The PDK used here is IHP SG13G2 with a modified .lib file: the timing, capacitance and power values were changed, while the .lef, .gds and wire RC files are unchanged. All results below are for the modified .lib, and differ from what the original PDK gives.

`config.mk`:
```
export PLATFORM = ihp-sg13g2
export DESIGN_NAME = nibble_serial_add_ctrl
export DESIGN_NICKNAME = d
export VERILOG_FILES = /design/src/rtl/nibble_serial_add_ctrl.sv
export SDC_FILE = /design/constraint.sdc
export NUM_CORES = 1
export LEC_CHECK = 0
export BUFFER_PORTS_ARGS = -buffer_cell sg13g2_buf_2
export CAP_MARGIN = 10
export CORE_UTILIZATION = 34
export CTS_CLUSTER_DIAMETER = 80
export DETAILED_ROUTE_END_ITERATION = 12
export LIB_FILES = /design/modified/sg13g2_stdcell_typ_1p20V_25C.lib
export PLACE_DENSITY = 0.65
export SLEW_MARGIN = 10
export SYNTH_ARGS = -nofsm -noshare
export SYNTH_HDL_FRONTEND = slang
export SYNTH_SLANG_ARGS = --single-unit
```
`constraint.sdc`:
```
create_clock -name clk -period 3.4 [get_ports clk]
set_input_delay 0.34 -clock clk [delete_from_list [all_inputs] [get_ports clk]]
set_output_delay 0.34 -clock clk [all_outputs]
set_load 0.02 [all_outputs]
```
`src/rtl/nibble_serial_add_ctrl.sv`:
```
// Purpose: serial adder, one 4-bit slice per clock, least-significant nibble first.
// Latency: result valid NIBBLES cycles after operand acceptance; NIBBLES+2 cycles minimum per operation.
// Backpressure: in_ready low while busy; the result is held in DONE until out_ready.
module nibble_serial_add_ctrl #(
    parameter int NIBBLES = 4
) (
    input  logic                   clk,
    input  logic                   rst,
    input  logic                   in_valid,
    output logic                   in_ready,
    input  logic [4*NIBBLES-1:0]   in_a,
    input  logic [4*NIBBLES-1:0]   in_b,
    output logic                   out_valid,
    input  logic                   out_ready,
    output logic [4*NIBBLES-1:0]   out_sum,
    output logic                   out_cout,
    output logic                   busy
);

    localparam int W  = 4 * NIBBLES;
    localparam int CW = (NIBBLES > 1) ? $clog2(NIBBLES) : 1;
    localparam logic [CW-1:0] LAST = CW'(NIBBLES - 1);

    typedef enum logic [1:0] {
        IDLE = 2'd0,
        RUN  = 2'd1,
        DONE = 2'd2
    } state_t;

    state_t         state_q;
    state_t         state_d;
    logic [CW-1:0]  cnt_q;
    logic           carry_q;
    logic           cout_q;
    logic [W-1:0]   a_q;
    logic [W-1:0]   b_q;
    logic [W-1:0]   sum_q;
    logic [3:0]     a_nib;
    logic [3:0]     b_nib;
    logic [4:0]     add_res;

    // State register; reset returns to IDLE and drops any operation in flight.
    always_ff @(posedge clk) begin
        if (rst) begin
            state_q <= IDLE;
        end else begin
            state_q <= state_d;
        end
    end

    // Next-state and handshake outputs, decoded purely from the current state.
    always_comb begin
        state_d   = state_q;
        in_ready  = 1'b0;
        out_valid = 1'b0;
        busy      = 1'b0;
        case (state_q)
            IDLE: begin
                in_ready = 1'b1;
                if (in_valid) begin
                    state_d = RUN;
                end
            end
            RUN: begin
                busy = 1'b1;
                if (cnt_q == LAST) begin
                    state_d = DONE;
                end
            end
            DONE: begin
                busy      = 1'b1;
                out_valid = 1'b1;
                if (out_ready) begin
                    state_d = IDLE;
                end
            end
            default: begin
                state_d = IDLE;
            end
        endcase
    end

    // Select the operand nibbles addressed by the slice counter.
    always_comb begin
        a_nib = 4'h0;
        b_nib = 4'h0;
        for (int i = 0; i < NIBBLES; i++) begin
            if (cnt_q == CW'(i)) begin
                a_nib = a_q[4*i +: 4];
                b_nib = b_q[4*i +: 4];
            end
        end
    end

    // The single 4-bit add slice with carry-in from the previous nibble.
    always_comb begin
        add_res = {1'b0, a_nib} + {1'b0, b_nib} + {4'h0, carry_q};
    end

    // Datapath: latch operands on accept, then deposit one sum nibble per RUN edge.
    always_ff @(posedge clk) begin
        if (rst) begin
            cnt_q   <= '0;
            carry_q <= 1'b0;
            cout_q  <= 1'b0;
            a_q     <= '0;
            b_q     <= '0;
            sum_q   <= '0;
        end else begin
            case (state_q)
                IDLE: begin
                    if (in_valid) begin
                        a_q     <= in_a;
                        b_q     <= in_b;
                        cnt_q   <= '0;
                        carry_q <= 1'b0;
                    end
                end
                RUN: begin
                    for (int i = 0; i < NIBBLES; i++) begin
                        if (cnt_q == CW'(i)) begin
                            sum_q[4*i +: 4] <= add_res[3:0];
                        end
                    end
                    carry_q <= add_res[4];
                    if (cnt_q == LAST) begin
                        cout_q <= add_res[4];
                    end else begin
                        cnt_q <= cnt_q + CW'(1);
                    end
                end
                default: begin
                end
            endcase
        end
    end

    assign out_sum  = sum_q;
    assign out_cout = cout_q;

endmodule

```
`ihp-sg13g2_excerpts/config.mk`:
```
# Some lines of ihp-sg13g2/config.mk
# The design's config.mk overrides what is set with ?=.
export DONT_USE_CELLS += \
sg13g2_lgcp_1 \
sg13g2_sighold \
sg13g2_slgcp_1 \
sg13g2_dfrbp_2
export MIN_ROUTING_LAYER    ?= Metal2
export MAX_ROUTING_LAYER    ?= Metal5
```
`ihp-sg13g2_excerpts/tech.lef`:
```
# Some lines of ihp-sg13g2/lef/sg13g2_tech.lef
LAYER Metal1
  TYPE ROUTING ;
  DIRECTION HORIZONTAL ;
  PITCH 0.42 ;
  WIDTH 0.16 ;
END Metal1
LAYER Metal2
  TYPE ROUTING ;
  DIRECTION VERTICAL ;
  PITCH 0.48 ;
  WIDTH 0.20 ;
END Metal2
LAYER Metal3
  TYPE ROUTING ;
  DIRECTION HORIZONTAL ;
  PITCH 0.42 ;
  WIDTH 0.20 ;
END Metal3
LAYER Metal4
  TYPE ROUTING ;
  DIRECTION VERTICAL ;
  PITCH 0.48 ;
  WIDTH 0.20 ;
END Metal4
LAYER Metal5
  TYPE ROUTING ;
  DIRECTION HORIZONTAL ;
  PITCH 0.42 ;
  WIDTH 0.20 ;
END Metal5
# Some lines of ihp-sg13g2/lef/sg13g2_stdcell.lef
SITE CoreSite
  CLASS CORE ;
  SIZE 0.48 BY 3.78 ;
END CoreSite
```
`ihp-sg13g2_excerpts/setRC.tcl`:
```
# Some lines of ihp-sg13g2/setRC.tcl
# Resistance in kohm and capacitance in pF, per um of wire. Final timing uses extracted values instead.
set_layer_rc -layer Metal2 -resistance 2.53519E-03 -capacitance 1.69121E-04
set_layer_rc -layer Metal3 -resistance 1.54329E-03 -capacitance 1.82832E-04
set_layer_rc -layer Metal4 -resistance 6.31424E-04 -capacitance 1.66454E-04
set_layer_rc -layer Metal5 -resistance 6.84051E-04 -capacitance 8.57431E-05
set_wire_rc -signal -resistance 2.07259E-03 -capacitance 1.73072E-04
set_wire_rc -clock -resistance 2.48603E-03 -capacitance 1.44812E-04
```
`ihp-sg13g2_excerpts/modified/cells.lib`:
```
/* modified .lib (not the original values) */
/* Excerpt of the modified library that the flow read. Cells: for some kinds of gate, the type with
   the most instances after synthesis of run 1. Some cells of the worst setup path after synthesis
   of run 1 are included. Delay tables are given for some arcs of that path, cut to the rows and
   columns near its slews and loads. Of an arc's conditions, only those that set its delay on the
   path are kept. The other tables are samples, cut to their first index points. Other cells,
   attributes and tables are omitted. */
/* /design/modified/sg13g2_stdcell_typ_1p20V_25C.lib (modified) */
library (sg13g2_stdcell_typ_1p20V_25C) {
  delay_model : table_lookup;
  capacitive_load_unit (1,pf);
  leakage_power_unit : "1pW";
  time_unit : "1ns";
  voltage_unit : "1V";
  nom_voltage : 1.2;
  power_lut_template (POWER_7x7ds1) {
    variable_1 : input_transition_time;
    variable_2 : total_output_net_capacitance;
  }
  lu_table_template (TIMING_DELAY_7x7ds1) {
    variable_1 : input_net_transition;
    variable_2 : total_output_net_capacitance;
  }
  power_lut_template (passive_POWER_7x1ds1) {
    variable_1 : input_transition_time;
  }
  cell (sg13g2_a21oi_1) {
    area : 9.072;
    cell_leakage_power : 135.083;
    pin (Y) {
      direction : "output";
      function : "!((A1*A2)+B1)";
      timing () {
        related_pin : "A1";
        timing_sense : negative_unate;
        timing_type : combinational;
        cell_fall (TIMING_DELAY_7x7ds1) {
          index_1 ("0.0186, 0.0966, 0.174");
          index_2 ("0.001, 0.0234");
          values ( \
            "0.0576513, 0.196044", \
            "0.100204, 0.257379", \
            "0.126825, 0.311325" \
          );
        }
      }
      internal_power () {
        related_pin : "B1";
        rise_power (POWER_7x7ds1) {
          index_1 ("0.0186, 0.0966");
          index_2 ("0.001, 0.0234, 0.039");
          values ( \
            "0.00141106, 0.0016926, 0.00166662", \
            "0.00137366, 0.00153601, 0.00156623" \
          );
        }
      }
    }
    pin (A1) {
      direction : "input";
      capacitance : 0.00268239;
      rise_capacitance : 0.00265747;
      fall_capacitance : 0.00270731;
    }
    pin (A2) {
      direction : "input";
      capacitance : 0.00271405;
      rise_capacitance : 0.00275528;
      fall_capacitance : 0.00267281;
    }
    pin (B1) {
      direction : "input";
      capacitance : 0.00256168;
      rise_capacitance : 0.00262443;
      fall_capacitance : 0.00249893;
    }
  }
  cell (sg13g2_and2_1) {
    area : 9.072;
    cell_leakage_power : 167.884;
    pin (X) {
      direction : "output";
      function : "(A*B)";
      timing () {
        related_pin : "A";
        timing_sense : positive_unate;
        timing_type : combinational;
        cell_rise (TIMING_DELAY_7x7ds1) {
          index_1 ("0.0186, 0.0966, 0.174");
          index_2 ("0.001, 0.0234, 0.039");
          values ( \
            "0.0895016, 0.182361, 0.24136", \
            "0.132958, 0.227131, 0.286027", \
            "0.161475, 0.256763, 0.315965" \
          );
        }
      }
    }
    pin (A) {
      direction : "input";
      capacitance : 0.00183064;
      rise_capacitance : 0.00183195;
      fall_capacitance : 0.00182933;
    }
    pin (B) {
      direction : "input";
      capacitance : 0.00182601;
      rise_capacitance : 0.00186444;
      fall_capacitance : 0.00178757;
    }
  }
  cell (sg13g2_buf_1) {
    area : 7.2576;
    cell_leakage_power : 126.865;
    pin (X) {
      direction : "output";
      function : "A";
    }
    pin (A) {
      direction : "input";
      capacitance : 0.00215022;
      rise_capacitance : 0.00217809;
      fall_capacitance : 0.00212235;
    }
  }
  cell (sg13g2_buf_16) {
    area : 45.36;
    pin (X) {
      direction : "output";
      function : "A";
      timing () {
        related_pin : "A";
        timing_sense : positive_unate;
        timing_type : combinational;
        cell_rise (TIMING_DELAY_7x7ds1) {
          index_1 ("0.0186, 0.0966, 0.174, 0.3294");
          index_2 ("0.001, 0.3744");
          values ( \
            "0.062686, 0.145535", \
            "0.104843, 0.189029", \
            "0.132189, 0.218633", \
            "0.171956, 0.263168" \
          );
        }
      }
    }
    pin (A) {
      direction : "input";
      capacitance : 0.0161974;
      rise_capacitance : 0.016469;
      fall_capacitance : 0.0159258;
    }
  }
  cell (sg13g2_dfrbpq_1) {
    area : 48.9888;
    cell_leakage_power : 811.72;
    pin (Q) {
      direction : "output";
      function : "IQ";
      timing () {
        related_pin : "CLK";
        timing_sense : non_unate;
        timing_type : rising_edge;
        cell_rise (TIMING_DELAY_7x7ds1) {
          index_1 ("0.0186, 0.0966");
          index_2 ("0.001, 0.0234");
          values ( \
            "0.204769, 0.290238", \
            "0.253987, 0.34021" \
          );
        }
      }
    }
    pin (CLK) {
      direction : "input";
      capacitance : 0.00210496;
      rise_capacitance : 0.00225671;
      fall_capacitance : 0.00192791;
      internal_power () {
        rise_power (passive_POWER_7x1ds1) {
          index_1 ("0.0186, 0.0966, 0.174");
          values ( \
            "0.00695948, 0.00671611, 0.00673275" \
          );
        }
      }
    }
    pin (D) {
      direction : "input";
      capacitance : 0.00107891;
      rise_capacitance : 0.00107124;
      fall_capacitance : 0.00108659;
    }
    pin (RESET_B) {
      direction : "input";
      capacitance : 0.00386586;
      rise_capacitance : 0.00387341;
      fall_capacitance : 0.00385957;
    }
    ff (IQ,IQN) {
      clear : "RESET_B'";
      clocked_on : "CLK";
      next_state : "D";
    }
  }
  cell (sg13g2_inv_1) {
    area : 5.4432;
    cell_leakage_power : 66.7834;
    pin (Y) {
      direction : "output";
      function : "!(A)";
      timing () {
        related_pin : "A";
        timing_sense : negative_unate;
        timing_type : combinational;
        cell_rise (TIMING_DELAY_7x7ds1) {
          index_1 ("0.0186, 0.0966, 0.174");
          index_2 ("0.001, 0.0234, 0.039");
          values ( \
            "0.0197421, 0.081501, 0.123012", \
            "0.0382401, 0.122284, 0.165448", \
            "0.0474809, 0.154589, 0.202788" \
          );
        }
      }
    }
    pin (A) {
      direction : "input";
      capacitance : 0.00255203;
      rise_capacitance : 0.00259809;
      fall_capacitance : 0.00250598;
    }
  }
  cell (sg13g2_mux4_1) {
    area : 38.1024;
    cell_leakage_power : 492.874;
    pin (X) {
      direction : "output";
      function : "(A0*(!S0*!S1))+(A1*(S0*!S1))+(A2*(!S0*S1))+(A3*(S0*S1))";
      timing () {
        related_pin : "S0";
        timing_sense : negative_unate;
        timing_type : combinational;
        when : "(A2 * !A3 * S1)";
        cell_fall (TIMING_DELAY_7x7ds1) {
          index_1 ("0.0186, 0.0966, 0.174");
          index_2 ("0.001, 0.0234, 0.039");
          values ( \
            "0.187042, 0.264748, 0.303365", \
            "0.225051, 0.302622, 0.341342", \
            "0.249298, 0.326784, 0.365084" \
          );
        }
      }
    }
    pin (A0) {
      direction : "input";
      capacitance : 0.00269893;
      rise_capacitance : 0.0027411;
      fall_capacitance : 0.00265675;
    }
    pin (A1) {
      direction : "input";
      capacitance : 0.00267695;
      rise_capacitance : 0.00271653;
      fall_capacitance : 0.00263737;
    }
    pin (A2) {
      direction : "input";
      capacitance : 0.00269762;
      rise_capacitance : 0.00273812;
      fall_capacitance : 0.00265712;
    }
    pin (A3) {
      direction : "input";
      capacitance : 0.00275753;
      rise_capacitance : 0.00279689;
      fall_capacitance : 0.00271815;
    }
    pin (S0) {
      direction : "input";
      capacitance : 0.00800132;
      rise_capacitance : 0.00953574;
      fall_capacitance : 0.00646689;
    }
    pin (S1) {
      direction : "input";
      capacitance : 0.00486751;
      rise_capacitance : 0.0049211;
      fall_capacitance : 0.00481392;
    }
  }
  cell (sg13g2_nand2_1) {
    area : 7.2576;
    cell_leakage_power : 108.057;
    pin (Y) {
      direction : "output";
      function : "!(A*B)";
      internal_power () {
        related_pin : "B";
        rise_power (POWER_7x7ds1) {
          index_1 ("0.0186, 0.0966");
          index_2 ("0.001, 0.0234, 0.039");
          values ( \
            "0.00182224, 0.00196007, 0.00193701", \
            "0.00167973, 0.0018329, 0.00183776" \
          );
        }
      }
    }
    pin (A) {
      direction : "input";
      capacitance : 0.00227988;
      rise_capacitance : 0.00231284;
      fall_capacitance : 0.00224693;
    }
    pin (B) {
      direction : "input";
      capacitance : 0.00235271;
      rise_capacitance : 0.00244586;
      fall_capacitance : 0.00225956;
    }
  }
  cell (sg13g2_nand3b_1) {
    area : 12.7008;
    pin (Y) {
      direction : "output";
      function : "!(!A_N*B*C)";
      timing () {
        related_pin : "B";
        timing_sense : negative_unate;
        timing_type : combinational;
        cell_fall (TIMING_DELAY_7x7ds1) {
          index_1 ("0.0186, 0.0966");
          index_2 ("0.001, 0.0234");
          values ( \
            "0.0798487, 0.273236", \
            "0.11506, 0.320833" \
          );
        }
      }
    }
    pin (A_N) {
      direction : "input";
      capacitance : 0.00175582;
      rise_capacitance : 0.00177949;
      fall_capacitance : 0.00173215;
    }
    pin (B) {
      direction : "input";
      capacitance : 0.00234874;
      rise_capacitance : 0.00243224;
      fall_capacitance : 0.00226523;
    }
    pin (C) {
      direction : "input";
      capacitance : 0.00236197;
      rise_capacitance : 0.00245781;
      fall_capacitance : 0.00226614;
    }
  }
  cell (sg13g2_nor2_1) {
    area : 7.2576;
    cell_leakage_power : 150.092;
    pin (Y) {
      direction : "output";
      function : "!(A+B)";
      timing () {
        related_pin : "A";
        timing_sense : negative_unate;
        timing_type : combinational;
        cell_rise (TIMING_DELAY_7x7ds1) {
          index_1 ("0.0186, 0.0966, 0.174");
          index_2 ("0.001, 0.0234, 0.039");
          values ( \
            "0.0574686, 0.236896, 0.359894", \
            "0.0898865, 0.279535, 0.402946", \
            "0.107501, 0.316739, 0.441724" \
          );
        }
      }
    }
    pin (A) {
      direction : "input";
      capacitance : 0.00249336;
      rise_capacitance : 0.00246999;
      fall_capacitance : 0.00251673;
    }
    pin (B) {
      direction : "input";
      capacitance : 0.00239363;
      rise_capacitance : 0.00245407;
      fall_capacitance : 0.00233318;
    }
  }
  cell (sg13g2_o21ai_1) {
    area : 9.072;
    cell_leakage_power : 203.89;
    pin (Y) {
      direction : "output";
      function : "!((A1+A2)*B1)";
      timing () {
        related_pin : "A1";
        timing_sense : negative_unate;
        timing_type : combinational;
        cell_rise (TIMING_DELAY_7x7ds1) {
          index_1 ("0.0186, 0.0966, 0.174");
          index_2 ("0.001, 0.0234, 0.039");
          values ( \
            "0.0554784, 0.18561, 0.274717", \
            "0.0791391, 0.212507, 0.301848", \
            "0.0945237, 0.235525, 0.325193" \
          );
        }
      }
    }
    pin (A1) {
      direction : "input";
      capacitance : 0.00246123;
      rise_capacitance : 0.00252885;
      fall_capacitance : 0.00239361;
    }
    pin (A2) {
      direction : "input";
      capacitance : 0.00243864;
      rise_capacitance : 0.0025751;
      fall_capacitance : 0.00230217;
    }
    pin (B1) {
      direction : "input";
      capacitance : 0.00234303;
      rise_capacitance : 0.00240872;
      fall_capacitance : 0.00227734;
    }
  }
  cell (sg13g2_or2_1) {
    area : 9.072;
    cell_leakage_power : 174.64;
    pin (X) {
      direction : "output";
      function : "(A+B)";
    }
    pin (A) {
      direction : "input";
      capacitance : 0.00192563;
      rise_capacitance : 0.00191825;
      fall_capacitance : 0.00193299;
    }
    pin (B) {
      direction : "input";
      capacitance : 0.00179175;
      rise_capacitance : 0.00183219;
      fall_capacitance : 0.00175131;
    }
  }
  cell (sg13g2_or3_1) {
    area : 12.7008;
    pin (X) {
      direction : "output";
      function : "(A+B+C)";
      timing () {
        related_pin : "B";
        timing_sense : positive_unate;
        timing_type : combinational;
        cell_rise (TIMING_DELAY_7x7ds1) {
          index_1 ("0.0966, 0.174, 0.3294");
          index_2 ("0.001, 0.0234, 0.039");
          values ( \
            "0.128073, 0.21359, 0.268886", \
            "0.160688, 0.24783, 0.303073", \
            "0.208098, 0.298205, 0.353732" \
          );
        }
      }
    }
    pin (A) {
      direction : "input";
      capacitance : 0.0020235;
      rise_capacitance : 0.00203175;
      fall_capacitance : 0.00201525;
    }
    pin (B) {
      direction : "input";
      capacitance : 0.00197155;
      rise_capacitance : 0.00200022;
      fall_capacitance : 0.00194289;
    }
    pin (C) {
      direction : "input";
      capacitance : 0.0018744;
      rise_capacitance : 0.00194952;
      fall_capacitance : 0.00179929;
    }
  }
  cell (sg13g2_tiehi) {
    area : 7.2576;
    cell_leakage_power : 70.26;
    pin (L_HI) {
      direction : "output";
      function : "1";
    }
  }
  cell (sg13g2_xnor2_1) {
    area : 14.5152;
    cell_leakage_power : 249.302;
    pin (Y) {
      direction : "output";
      function : "!(A^B)";
      timing () {
        related_pin : "A";
        timing_sense : non_unate;
        timing_type : combinational;
        cell_rise (TIMING_DELAY_7x7ds1) {
          index_1 ("0.0186, 0.0966, 0.174");
          index_2 ("0.001, 0.0234, 0.039");
          values ( \
            "0.0761545, 0.260981, 0.386886", \
            "0.114713, 0.306016, 0.432431", \
            "0.138666, 0.344914, 0.47242" \
          );
        }
      }
    }
    pin (A) {
      direction : "input";
      capacitance : 0.00466609;
      rise_capacitance : 0.00469363;
      fall_capacitance : 0.00463854;
    }
    pin (B) {
      direction : "input";
      capacitance : 0.0042233;
      rise_capacitance : 0.00424098;
      fall_capacitance : 0.00420562;
    }
  }
}
```
Results with the modified .lib:
[Word level (Yosys, flattened, before mapping)]
Cells that the tools add are included.
Storage, ports and cells
  register bits: 54
  bits of input ports: 36
  word-level logic and storage cells: 54
  output and inout bits: 20
Operators by class
  add/sub/neg operators: 3
  equality and inequality tests: 9
  reduce and logical (&&, ||, !) cells: 12
  multiplexer cells: 20
Operators with widths (number)
  4-bit 2-to-1 mux: 8
  2-bit AND reduction: 6
  2-bit 2-to-1 mux: 5
  2-bit != test, second input constant: 4
  2-bit == test, second input constant: 3
  2-bit case mux with 3 select lines: 1
  3-bit AND reduction: 2
  4-bit by 4-bit adder with 5-bit output: 1
  5-bit by 1-bit adder with 5-bit output: 1
  2-bit by 1-bit == test with 1-bit output, second input constant: 2
  2-bit zero test: 2
  1-bit 2-to-1 mux: 4
  2-bit case mux with 2 select lines: 1
  2-bit by 1-bit adder with 2-bit output, second input constant: 1
  1-bit case mux with 2 select lines: 1
  2-bit nonzero test: 1
  2-bit OR reduction: 1

[Logic depth before layout (Yosys ltp)]
Gate-level depths: netlist of run 1.
  depth after elaboration: 8
  mapped depth: 8

[Worst setup path before layout of run 1]
Ideal clock, no wire load.
  path kind: reg-to-reg
  start: register cnt_q[0]
  end: register sum_q[6], in the netlist out_sum[6]
  arrival time: 1.296 ns
  path slack: 1.930 ns
  stages on the path, launching flop included: 8
  library setup time: 0.174 ns
  cell sequence: dfrbpq_1 > buf_16 > mux4_1 > nor2_1 > or3_1 > nand3b_1 > nand4_1 > a21oi_1
Between the ends
  cells in the longest elaborated chain, start to end: 7
RTL lines
  start, declared: line 32  | logic [CW-1:0] cnt_q;
  start signal, assigned: line 129  | cnt_q <= cnt_q + CW'(1);
  2-bit zero test: line 88  | if (cnt_q == CW'(i)) begin
  4-bit 2-to-1 mux (4 in series): line 88
  4-bit by 4-bit adder with 5-bit output: line 97  | add_res = {1'b0, a_nib} + {1'b0, b_nib} + {4'h0, carry_q};
  5-bit by 1-bit adder with 5-bit output: line 97
  end signal, assigned by index: line 122  | sum_q[4*i +: 4] <= add_res[3:0];
  end, declared: line 37  | logic [W-1:0] sum_q;
Parallel ways exist; a longest one is shown, timed or not.
A chain may end at the register's enable or synchronous reset.

[Worst setup path after layout of run 1]
  start: register cnt_q[0]
  end: register sum_q[15], in the netlist out_sum[15]
The elaborated chain is that of the path after synthesis.

[Use of the excerpt's cells after synthesis of run 1]
Instances and area
  nand2_1: number 81, area of all instances 587.9 µm²
  dfrbpq_1: number 54, area of all instances 2645.4 µm²
  a21oi_1: number 48, area of all instances 435.5 µm²
  buf_1: number 16, area of all instances 116.1 µm²
  nor2_1: number 16, area of all instances 116.1 µm²
  o21ai_1: number 12, area of all instances 108.9 µm²
  mux4_1: number 8, area of all instances 304.8 µm²
  xnor2_1: number 5, area of all instances 72.6 µm²
  or2_1: number 4, area of all instances 36.3 µm²
  inv_1: number 4, area of all instances 21.8 µm²
  nand3b_1: number 3, area of all instances 38.1 µm²
  and2_1: number 3, area of all instances 27.2 µm²
  buf_16: number 1, area of all instances 45.4 µm²
  or3_1: number 1, area of all instances 12.7 µm²
  tiehi: number 1, area of all instances 7.3 µm²
  other types (15): number 38, area of all instances 402.7 µm²
  all cells: number 295, area of all instances 4978.6 µm²

[Worst setup path after synthesis of run 1, arc by arc]
Ideal clock, no wire load.
Start of the path
  path kind: reg-to-reg
  launch clock arrival: 0.0000 ns
Arc by arc
  dfrbpq_1: arc CLK -> Q, edges rise -> rise, slew at the input 0.0000 ns, fanout 1, load capacitance 0.0165 pF, arc delay 0.2519 ns
  buf_16: arc A -> X, edges rise -> rise, slew at the input 0.1002 ns, fanout 10, load capacitance 0.0808 pF, arc delay 0.1241 ns
  mux4_1: arc S0 -> X, edges rise -> fall, slew at the input 0.0416 ns, fanout 3, load capacitance 0.0124 pF, arc delay 0.2377 ns
  nor2_1: arc A -> Y, edges fall -> rise, slew at the input 0.0645 ns, fanout 3, load capacitance 0.0069 pF, arc delay 0.1256 ns
  or3_1: arc B -> X, edges rise -> rise, slew at the input 0.1127 ns, fanout 4, load capacitance 0.0100 pF, arc delay 0.1694 ns
  nand3b_1: arc B -> Y, edges rise -> fall, slew at the input 0.0678 ns, fanout 4, load capacitance 0.0092 pF, arc delay 0.1756 ns
  nand4_1: arc C -> Y, edges fall -> rise, slew at the input 0.1496 ns, fanout 1, load capacitance 0.0027 pF, arc delay 0.1188 ns
  a21oi_1: arc A1 -> Y, edges rise -> fall, slew at the input 0.0827 ns, fanout 1, load capacitance 0.0011 pF, arc delay 0.0932 ns
End of the path
  arrival time: 1.2964 ns
  data required time: 3.2262 ns
  path slack: 1.9299 ns

Results with the modified .lib:
==> impl.org, run 1 <==
** Routing
- The final route contains 2177 vias.
- Number of violations reported at the end of detailed-routing iteration 0 :: 74
- Total iterations of the first detailed-routing run :: 4
- The final layout contains routed wiring with a total length of around 9300 um.
- After detailed routing, the average wire length per cell comes to 22.3 um.
- Once detail routing completed, the nets flagged for antenna violations numbered 0.
- Vias per cell :: roughly 5.2
- Drc violations :: 0

** Timing
- Slew Limit Headroom :: 0.735
- Transition time of the tightest slew-check pin :: 665 ps
- Setup violations remaining at the end of the flow were counted as 0.
- Final worst path period need :: 2070 ps
- Adding up every negative setup slack in the final design gives 0 ps.
- Worst hold margin :: about 300 ps
- Final Cycle Share :: 0.610
- Worst Skew :: ~4.4 ps
- Setup repair after global routing missed its margin :: false
- Pins over their fanout limit :: 0
- For this run, the top clock speed supported by timing is ~480 MHz.
- The final max-slew violation count is 0.
- Hold violation count in the final report :: 0
- Worst setup margin :: 1330 ps

** Floorplan
- Number of top-level design ports :: 56
- Starting utilization of the core area :: 0.353
- Die Footprint :: 24300 sq um
- The floorplan step set the die width to 156 um.
- The design received a total of 0 well taps at floorplan.
- The floorplan step set the die height to 156 um.
- The core region is 14100 sq um.
- Number of placement rows :: 31

** Critical path
- Series of cell instances along the critical path :: buf_1 -> mux4_1 -> nor2_1 -> or3_1 -> a21oi_1 -> nor4_2 -> o21ai_1
- The worst register-to-register path begins at cnt_q[0].
- CP top delay family :: simple AND/OR/NAND/NOR gates
- In this run the worst path has a maximum fanout of 8.
- Buffering stage count on the worst path with inverters included :: 1
- Startpoint types :: register
- STA puts the critical path data arrival time at 2170 ps.
- The worst setup path is captured at a register.
- CP Data Required Time :: 3500 ps
- The critical path ends at out_sum[15].
- Max stage delay cell, worst path :: dfrbpq_1
- In this run the number of cells on the critical path is 7.
- Worst R2R Path Depth :: 7
- Delay of the slowest cell on the worst path :: 520 ps
- Classification of the worst setup path :: register to register
- Origin of the worst setup path :: cnt_q[0]
- The worst register-to-register path ends at out_sum[15].
- Setup slack on the worst reg-to-reg path comes out at about 1300 ps.

** Placement
- The count of buffers added on input and output ports is 55.
- Final Wtd Congestion :: a little under 0.5
- Cell Count Post-Placement :: 404
- Setup Slack @ Placement :: 1340 ps
- The placed instances occupy a cell area of roughly 5800 sq um.
- Detailed placement ended at an HPWL of 7560 um.

** Yosys
- Cells after Synth :: 295
- Top cells by area in the synthesized netlist :: dfrbpq_1 53%, nand2_1 12%, a21oi_1 8.7%, mux4_1 6.1%, buf_1 2.3%
- Sequential area share after synthesis :: 0.531
- Summing every instance area after synthesis gives 4980 sq um.
- The share of synthesized area in the top cell type comes to 0.531.
- Most instantiated flip-flop cell in the synthesis netlist :: dfrbpq_1
- Flip-flop and latch count after synthesis :: between 50 and 60
- Syn avg cell area :: 16.9 sq um
- Counting instances in the post-synthesis netlist gives the leading cell types as 81 x nand2_1, 54 x dfrbpq_1, 48 x a21oi_1, 16 x buf_1, 16 x nor2_1.
- Cell taking the most area after synthesis :: dfrbpq_1
- Library cells used by synthesis :: 30
- Dominant cell by count in the synthesized netlist :: nand2_1
- For this run, the number of Yosys warnings is 1.

** CTS
- TritonCTS built the clock tree.
- In this run, post-CTS hold repair placed 0 buffers.
- No sink is reached through more buffers than the 2 on the longest clock path.
- Register clock-pin slew on the reported worst setup and hold paths :: approximately 50 ps
- Clock insertion delay at the later pin of the skew report :: 260 ps
- The number of gates resized after CTS was 0.
- In this run the number of H-tree levels came out at 3.
- Counting the buffers created by CTS gives 9.
- Clock root cell :: buf_4
- Setup repair bufs after CTS :: 0
- For this design, the sink count on the clock tree is 54.

** GRT
- Initial antenna violation count :: 0
- Aggregate global routing overflow :: 0
- Total track usage :: 0.0537
- The via count of the first global-routing pass was 2356.
- The first global-routing pass estimated between 10000 and 15000 um of wire.
- Entering global routing, the biggest net connects 9 pins.

** Cells and area
- Area used by sequential logic in the layout :: 2650 sq um
- In the final layout, the share of cells above drive strength 1 is 0.159.
- Relative to the synthesized area, the layout overhead comes to 19.5%.
- Once layout is done, the placed cells without fillers occupy approximately 6000 sq um.
- Summing all multi-input logic gate instances after layout gives 2100 sq um.
- Filler instances :: 926
- The repair_antennas step left the layout with diodes totalling 0.
- In the final design database the tool counted 451 nets.
- After the flow finishes, the layout carries non-filler instances totaling 415.

** Min path
- Hold crit path type :: input pin to register

** Power
- Static leakage :: approximately 640 nW
- In this run the power density over the cells is 145 nW/um^2.
- Worst IR drop on VDD :: approximately 2600 uV

** Run
- Across the run, the number of max-cap violations was 0.

** Outcome
- Run status :: finished clean
==> kinds of logic after synthesis <==
logic type / Yosys count / share of synthesized area
and+or+nand+nor: 138 / 0.223
DFF: 54 / 0.531
muxes: 8 / 0.0612
other: 1 / 0.00146
xor gates and xnor gates: 6 / 0.0175
buffers and inverters: 24 / 0.0463
AOI/OAI and AO/OA: 64 / 0.119
==> report_power, final <==
part | internal (mW) | switching [mW] | total [mW]
clock | 0.0746 | 0.112 | 0.187
sequential | 0.560 | 0.0110 | 0.571
combinational | 0.0442 | 0.0599 | 0.104
total | 0.678 | 0.182 | 0.862
==> worst register-to-register path, stage by stage (launching register included) <==
cell and delay (ps):
dfrbpq_1 520, buf_1 270, mux4_1 280, nor2_1 130, or3_1 180, a21oi_1 140
nor4_2 280, o21ai_1 100
==> how the worst min path moves through the flow <==
stage / startpoint / to / slack, ps / cells after the start
2_1_floorplan: carry_q / carry_q / 370 / 2
3_3_place_gp: out_sum[15] / out_sum[15] / 350 / 2
3_5_place_dp: out_sum[3] / out_sum[3] / 370 / 2
4_1_cts: in_a[13] / a_q[13] / 290 / 3
5_1_grt: in_b[15] / b_q[15] / 280 / 3
6_report: rst / out_sum[14] / 300 / 2
==> cell usage in the layout (no fill, tap or decap), types with 4 or more instances in the layout <==
master	n
a21oi_1	48
buf_1	23
buf_2	55
buf_4	9
dfrbpq_1	54
inv_1	4
mux4_1	8
nand2_1	81
nand2b_1	7
nand3_1	10
nor2_1	16
nor3_1	7
o21ai_1	12
or2_1	4
tiehi	54
xnor2_1	5
==> layer usage <==
metal | global-route usage | vias to the layer above | wire, um
Metal3 | 0.0851 | 17 | 3980
Metal2 | 0.135 | 928 | 5210
Metal1 | - | 1232 | -
Metal5 | 0 | - | 0
Metal4 | 0 | 0 | 71
==> area by class of cell <==
type | instances | share of cell area
Timing Repair Buffer | 76 | 0.109
Sequential cell | 54 | 0.445
Clock buffer | 11 | 0.0244
Inverter | 4 | 0.00366
Multi-Input combinational cell | 216 | 0.352
Tie cell | 54 | 0.0659
==> flip-flops by register name, summed over array words and instances, names as in the netlist <==
register,count
a_q,16
b_q,16
out_sum,16
cnt_q,2
state_q,2
carry_q,1
out_cout,1
==> through the flow <==
| stage | util | total power, mW |
|---|---|---|
| final | 0.422 | 0.862 |
| after global routing | 0.422 | 0.911 |
| after CTS | 0.422 | 0.874 |
| after detailed placement | 0.411 | 0.683 |
| after global placement | 0.411 | 0.680 |
| after floorplan | - | 0.648 |
No activity file was read; power rests on OpenSTA's default activity.
==> inputs of run 2 (changes only) <==
- ABC_AREA: not set -> 1
- PLACE_DENSITY: 0.65 -> 0.67
- clock period: 3.4 -> 1.7 ns (I/O delays scaled with it)
Results with the modified .lib:
==> run 2 against run 1 <==
Against the previous run:
- register-to-register slack lost 1300 ps
- highest routed layer unchanged
- critical endpoint is now out_sum[3]
- clock-buffer cell count unchanged
- first-iteration DRC count is the same
- clock power up 100%
==> impl.org, run 2 <==
** Critical path
- Maximum fanout along the worst path :: 6 (was 8)
- Arrival time at the worst endpoint :: 1760 ps (was 2170 ps)
- Origin of the worst setup path :: cnt_q[1] (was cnt_q[0])
- The register-to-register setup slack was 70 ps (was 1330 ps).
- Kind of end point of the critical path :: register (unchanged)
- The beginning of the worst register-to-register path is cnt_q[1] (was cnt_q[0]).
- The type of element launching the critical path was a register (unchanged).
- The worst setup path category is register to register (unchanged).
- The endpoint of the most critical register-to-register path was out_sum[3] (was out_sum[15]).
- CP Data Required Time :: 1820 ps (was 3500 ps)
- The termination of the worst setup path is out_sum[3] (was out_sum[15]).
- Worst R2R Path Depth :: 15 (was 7)

** Power
- The design internal power came to 1.38 mW (was 0.678 mW).
- The combinational cell fraction of total power was 0.145 (was 0.121).
- The worst voltage drop across the vdd grid is 4460 uV (was 2610 uV).
- The power density over cell area is 297 nW/um^2 (was 145 nW/um^2).
- Clk network pwr share :: 0.210 (was 0.217)
- The fraction of power spent switching nets was 0.239 (was 0.212).
- The switching component of the power was 0.433 mW (was 0.182 mW).
- Relative contribution of sequential cells to total power :: 0.646 (was 0.662)
- Static leakage :: 636 nW (was 642 nW)

** Cells and area
- Proportion of layout cells with a drive suffix above 1 :: 0.188 (was 0.159)
- The final cell count without fillers is 480 (was 415).
- The final non-filler cell area was 6110 sq um (was 5950 sq um).
- The leading cell type in the layout, fill and taps excluded is inv_1 (was nand2_1).
- Syn-to-layout area delta :: 24.3% (was 19.5%)
- The count of nets after finishing was 516 (was 451).
- Ant. Diodes :: 0 (unchanged)
- Highest-count cells in the layout ignoring fill and taps :: 91 x inv_1, 89 x o21ai_1, 60 x buf_2 (was 81 x nand2_1, 55 x buf_2, 54 x dfrbpq_1, 54 x tiehi, 48 x a21oi_1)
- Filler instances :: 894 (was 926)

** GRT
- The via count of the first global-routing pass came to 2422 (was 2356).
- Initial antenna violation count :: 0 (unchanged)
- Total track usage :: 0.0563 (was 0.0537)
- Largest net degree at the start of global routing :: 9 (unchanged)
- The first-pass GRT wire length came to 15100 um (was 14700 um).
- Aggregate global routing overflow :: 0 (unchanged)

** Yosys
- The number of flip-flops and latches in the synthesized netlist was 54 (unchanged).
- The total of warnings raised by yosys was 1 (unchanged).
- Sequential area share after synthesis :: 0.539 (was 0.531)
- Dominant cell by count in the synthesized netlist :: inv_1 (was nand2_1)
- Library cells used by synthesis :: 21 (was 30)
- Cells after Synth :: 341 (was 295)
- Area share of the leading cell type in the synthesized netlist :: 0.539 (was 0.531)
- The mean cell area of the mapped netlist is 14.4 sq um (was 16.9 sq um).
- The synthesized cell area is 4910 sq um (was 4980 sq um).
- The largest area contributor in the synthesized netlist is dfrbpq_1 (unchanged).
- Most instantiated flip-flop cell in the synthesis netlist :: dfrbpq_1 (unchanged)
- Top cells by count, synth :: 91 x inv_1, 89 x o21ai_1, 54 x dfrbpq_1, 33 x a21oi_1, 18 x nand2_1 (was 81 x nand2_1, 54 x dfrbpq_1, 48 x a21oi_1, 16 x buf_1, 16 x nor2_1)
- Top cells by area in the synthesized netlist :: dfrbpq_1 54%, o21ai_1 16%, inv_1 10%, a21oi_1 6.1%, nand2_1 2.7% (was dfrbpq_1 53%, nand2_1 12%, a21oi_1 8.7%, mux4_1 6.1%, buf_1 2.3%)

** CTS
- The deepest clock path buffer count came to 2 (unchanged).
- Number of buffers inserted by hold repair at cts :: 0 (unchanged)
- The clock sink count was 54 (unchanged).
- The post-CTS clock slew at the launch and capture registers of the worst setup and hold paths is 50 ps (about the same).
- The TritonCTS clock tree is built (unchanged).
- The level count of the clock H-tree was 3 (unchanged).
- The clock latency on the worst-skew pair came to 260 ps (about the same).
- TritonCTS buffer count :: 9 (unchanged)
- The master cell of the clock root buffer was buf_4 (unchanged).

** Min path
- Hold depth :: 3 (was 2)
- Hold crit path type :: input pin to register (unchanged)

** Placement
- The worst setup slack before clock tree synthesis is -23.4 ps (was 1340 ps).
- The count of buffers from port buffering came to 55 (unchanged).
- The placed wire-length estimate was 7850 um (was 7560 um).
- The final estimated routing congestion in global placement is 0.498 (was 0.483).
- The placement-stage cell area came to 5880 sq um (was 5810 sq um).
- Cell Count Post-Placement :: 461 (was 404)

** Timing
- The fmax is 613 MHz (was 482 MHz).
- Transition time of the tightest slew-check pin :: 306 ps (was 665 ps)
- Pins over their fanout limit :: 0 (unchanged)
- Setup repair after global routing missed its margin: true (was false).
- Worst setup margin :: 67.4 ps (was 1330 ps)
- Summed negative setup slack over all endpoints :: 0 ps (unchanged)
- Hold violation count in the final report :: 0 (unchanged)
- The normalized max-slew margin came to 0.878 (was 0.735).
- Final Cycle Share :: 0.960 (was 0.610)
- The clock tree skew after final layout is 2.47 ps (was 4.35 ps).
- The hold slack was 95.9 ps (was 304 ps).
- Final worst path period need :: 1630 ps (was 2070 ps)
- The final max-slew violation count came to 0 (unchanged).
- The total of endpoints with negative setup slack in the final report was 0 (unchanged).

** Routing
- Sum of Metal4 wire segment lengths after detailed routing :: 265 um (was 71 um)
- The final routed wirelength across all metal layers came to 9650 um (was 9250 um).
- The DRC violation count after routing came to 0 (unchanged).
- The overall via count from detail_route is 2390 (was 2177).
- The via density per instance is 4.98 (was 5.25).
- The Metal3 wirelength from detailed routing was 4120 um (was 3980 um).
- The average wire length per cell after detail routing was 20.1 um (was 22.3 um).
- The detailed-routing iteration count for the pre-antenna-repair pass came to 5 (was 4).
- Metal2 WL :: 5260 um (was 5210 um)
- Number of violations reported at the end of detailed-routing iteration 0 :: 74 (unchanged)
- The remaining antenna violation count is 0 (unchanged).

** Floorplan
- Number of top-level design ports :: 56 (unchanged)
- Starting utilization of the core area :: 0.351 (was 0.353)
- The count of inserted tapcells is 0 (unchanged).
- The x dimension of the die was 155 um (was 156 um).
- The core outline area came to 14000 sq um (was 14100 sq um).
- The row count came to 31 (unchanged).
- The die outline height is 155 um (was 156 um).
- Die Footprint :: 24100 sq um (was 24300 sq um)

** Run
- The number of maximum-capacitance violations was 0 (unchanged).

** Outcome
- Run status: finished clean (unchanged).
## run 2: changes by cell type after synthesis, sizes merged, moves of 3 or more
cell	before	now
nand2	81	23
nand3b	3	0
nand3	10	3
or2	4	1
a221oi	0	3
inv	4	96
nor3	7	1
buf	20	11
o21ai	12	89
a21oi	49	33
nand2b	7	2
mux4	8	0
## run 2: area by class of cell
cell class | count | area, sq um | area share
flip-flops and latches | 54 | 2650 | 0.434
repair buffers | 86 | 733 | 0.120
clock buffers | 11 | 145 | 0.0238
multi-input cells | 179 | 1640 | 0.269
tie cells | 54 | 392 | 0.0642
inverters | 96 | 543 | 0.0889
## run 2: how the worst min path moves through the flow
| stage | startpoint | end | slack, ps |
|---|---|---|---|
| 3_5_place_dp | in_a[8] | a_q[8] | 370 |
| 5_1_grt | in_b[15] | b_q[15] | 70 |
| 6_report | in_a[13] | a_q[13] | 100 |
| 2_1_floorplan | in_a[10] | a_q[10] | 300 |
| 3_3_place_gp | a_q[5] | a_q[5] | 370 |
| 4_1_cts | in_a[13] | a_q[13] | 80 |
## run 2: cell families after synthesis
group,share of synthesized area
DFF,0.539
other,0.00148
AOI/OAI and AO/OA,0.237
and+or+nand+nor,0.0846
buffers and inverters,0.127
xor gates and xnor gates,0.0118
## run 2: per-stage QoR
stage / power [mW] / util
global placement: 1.43 / 0.420
floorplan: 1.33 / -
detailed placement: 1.43 / 0.420
global route: 1.92 / 0.436
CTS: 1.82 / 0.431
finish: 1.81 / 0.436
## run 2: per-layer routing
layer / vias up / track usage / part of all wire
Metal4: 0 / 0 / 0.027
Metal1: 1333 / - / -
Metal5: - / 0 / 0
Metal3: 42 / 0.0862 / 0.43
Metal2: 1015 / 0.146 / 0.55
## run 2: power groups by stage
stage / sequential, mW / combinational, mW / clock (mW)
floorplan: 1.18 / 0.146 / 0
global placement: 1.18 / 0.244 / 0
detailed placement: 1.19 / 0.249 / 0
CTS: 1.17 / 0.251 / 0.397
global route: 1.18 / 0.303 / 0.445
finish: 1.17 / 0.262 / 0.379
## run 2: timing repair
| action | in CTS | in global routing |
|---|---|---|
| endpoints found under the setup margin | 4 | 14 |
| resized for setup | 1 | 4 |
| pin swaps | 0 | 14 |
| setup buffers | 0 | 8 |
## run 2: critical path, stage by stage, from the launching register on
cell and delay, ps:
dfrbpq_2 300, inv_4 40, nor2_2 170, nand2_2 100, o21ai_1 40, inv_1 50, nand2_2 60, nand2_1 110
o21ai_1 70, inv_1 50, o21ai_1 90, o21ai_1 100, nand2_2 60, nand2_2 110, o21ai_1 100, inv_1 40
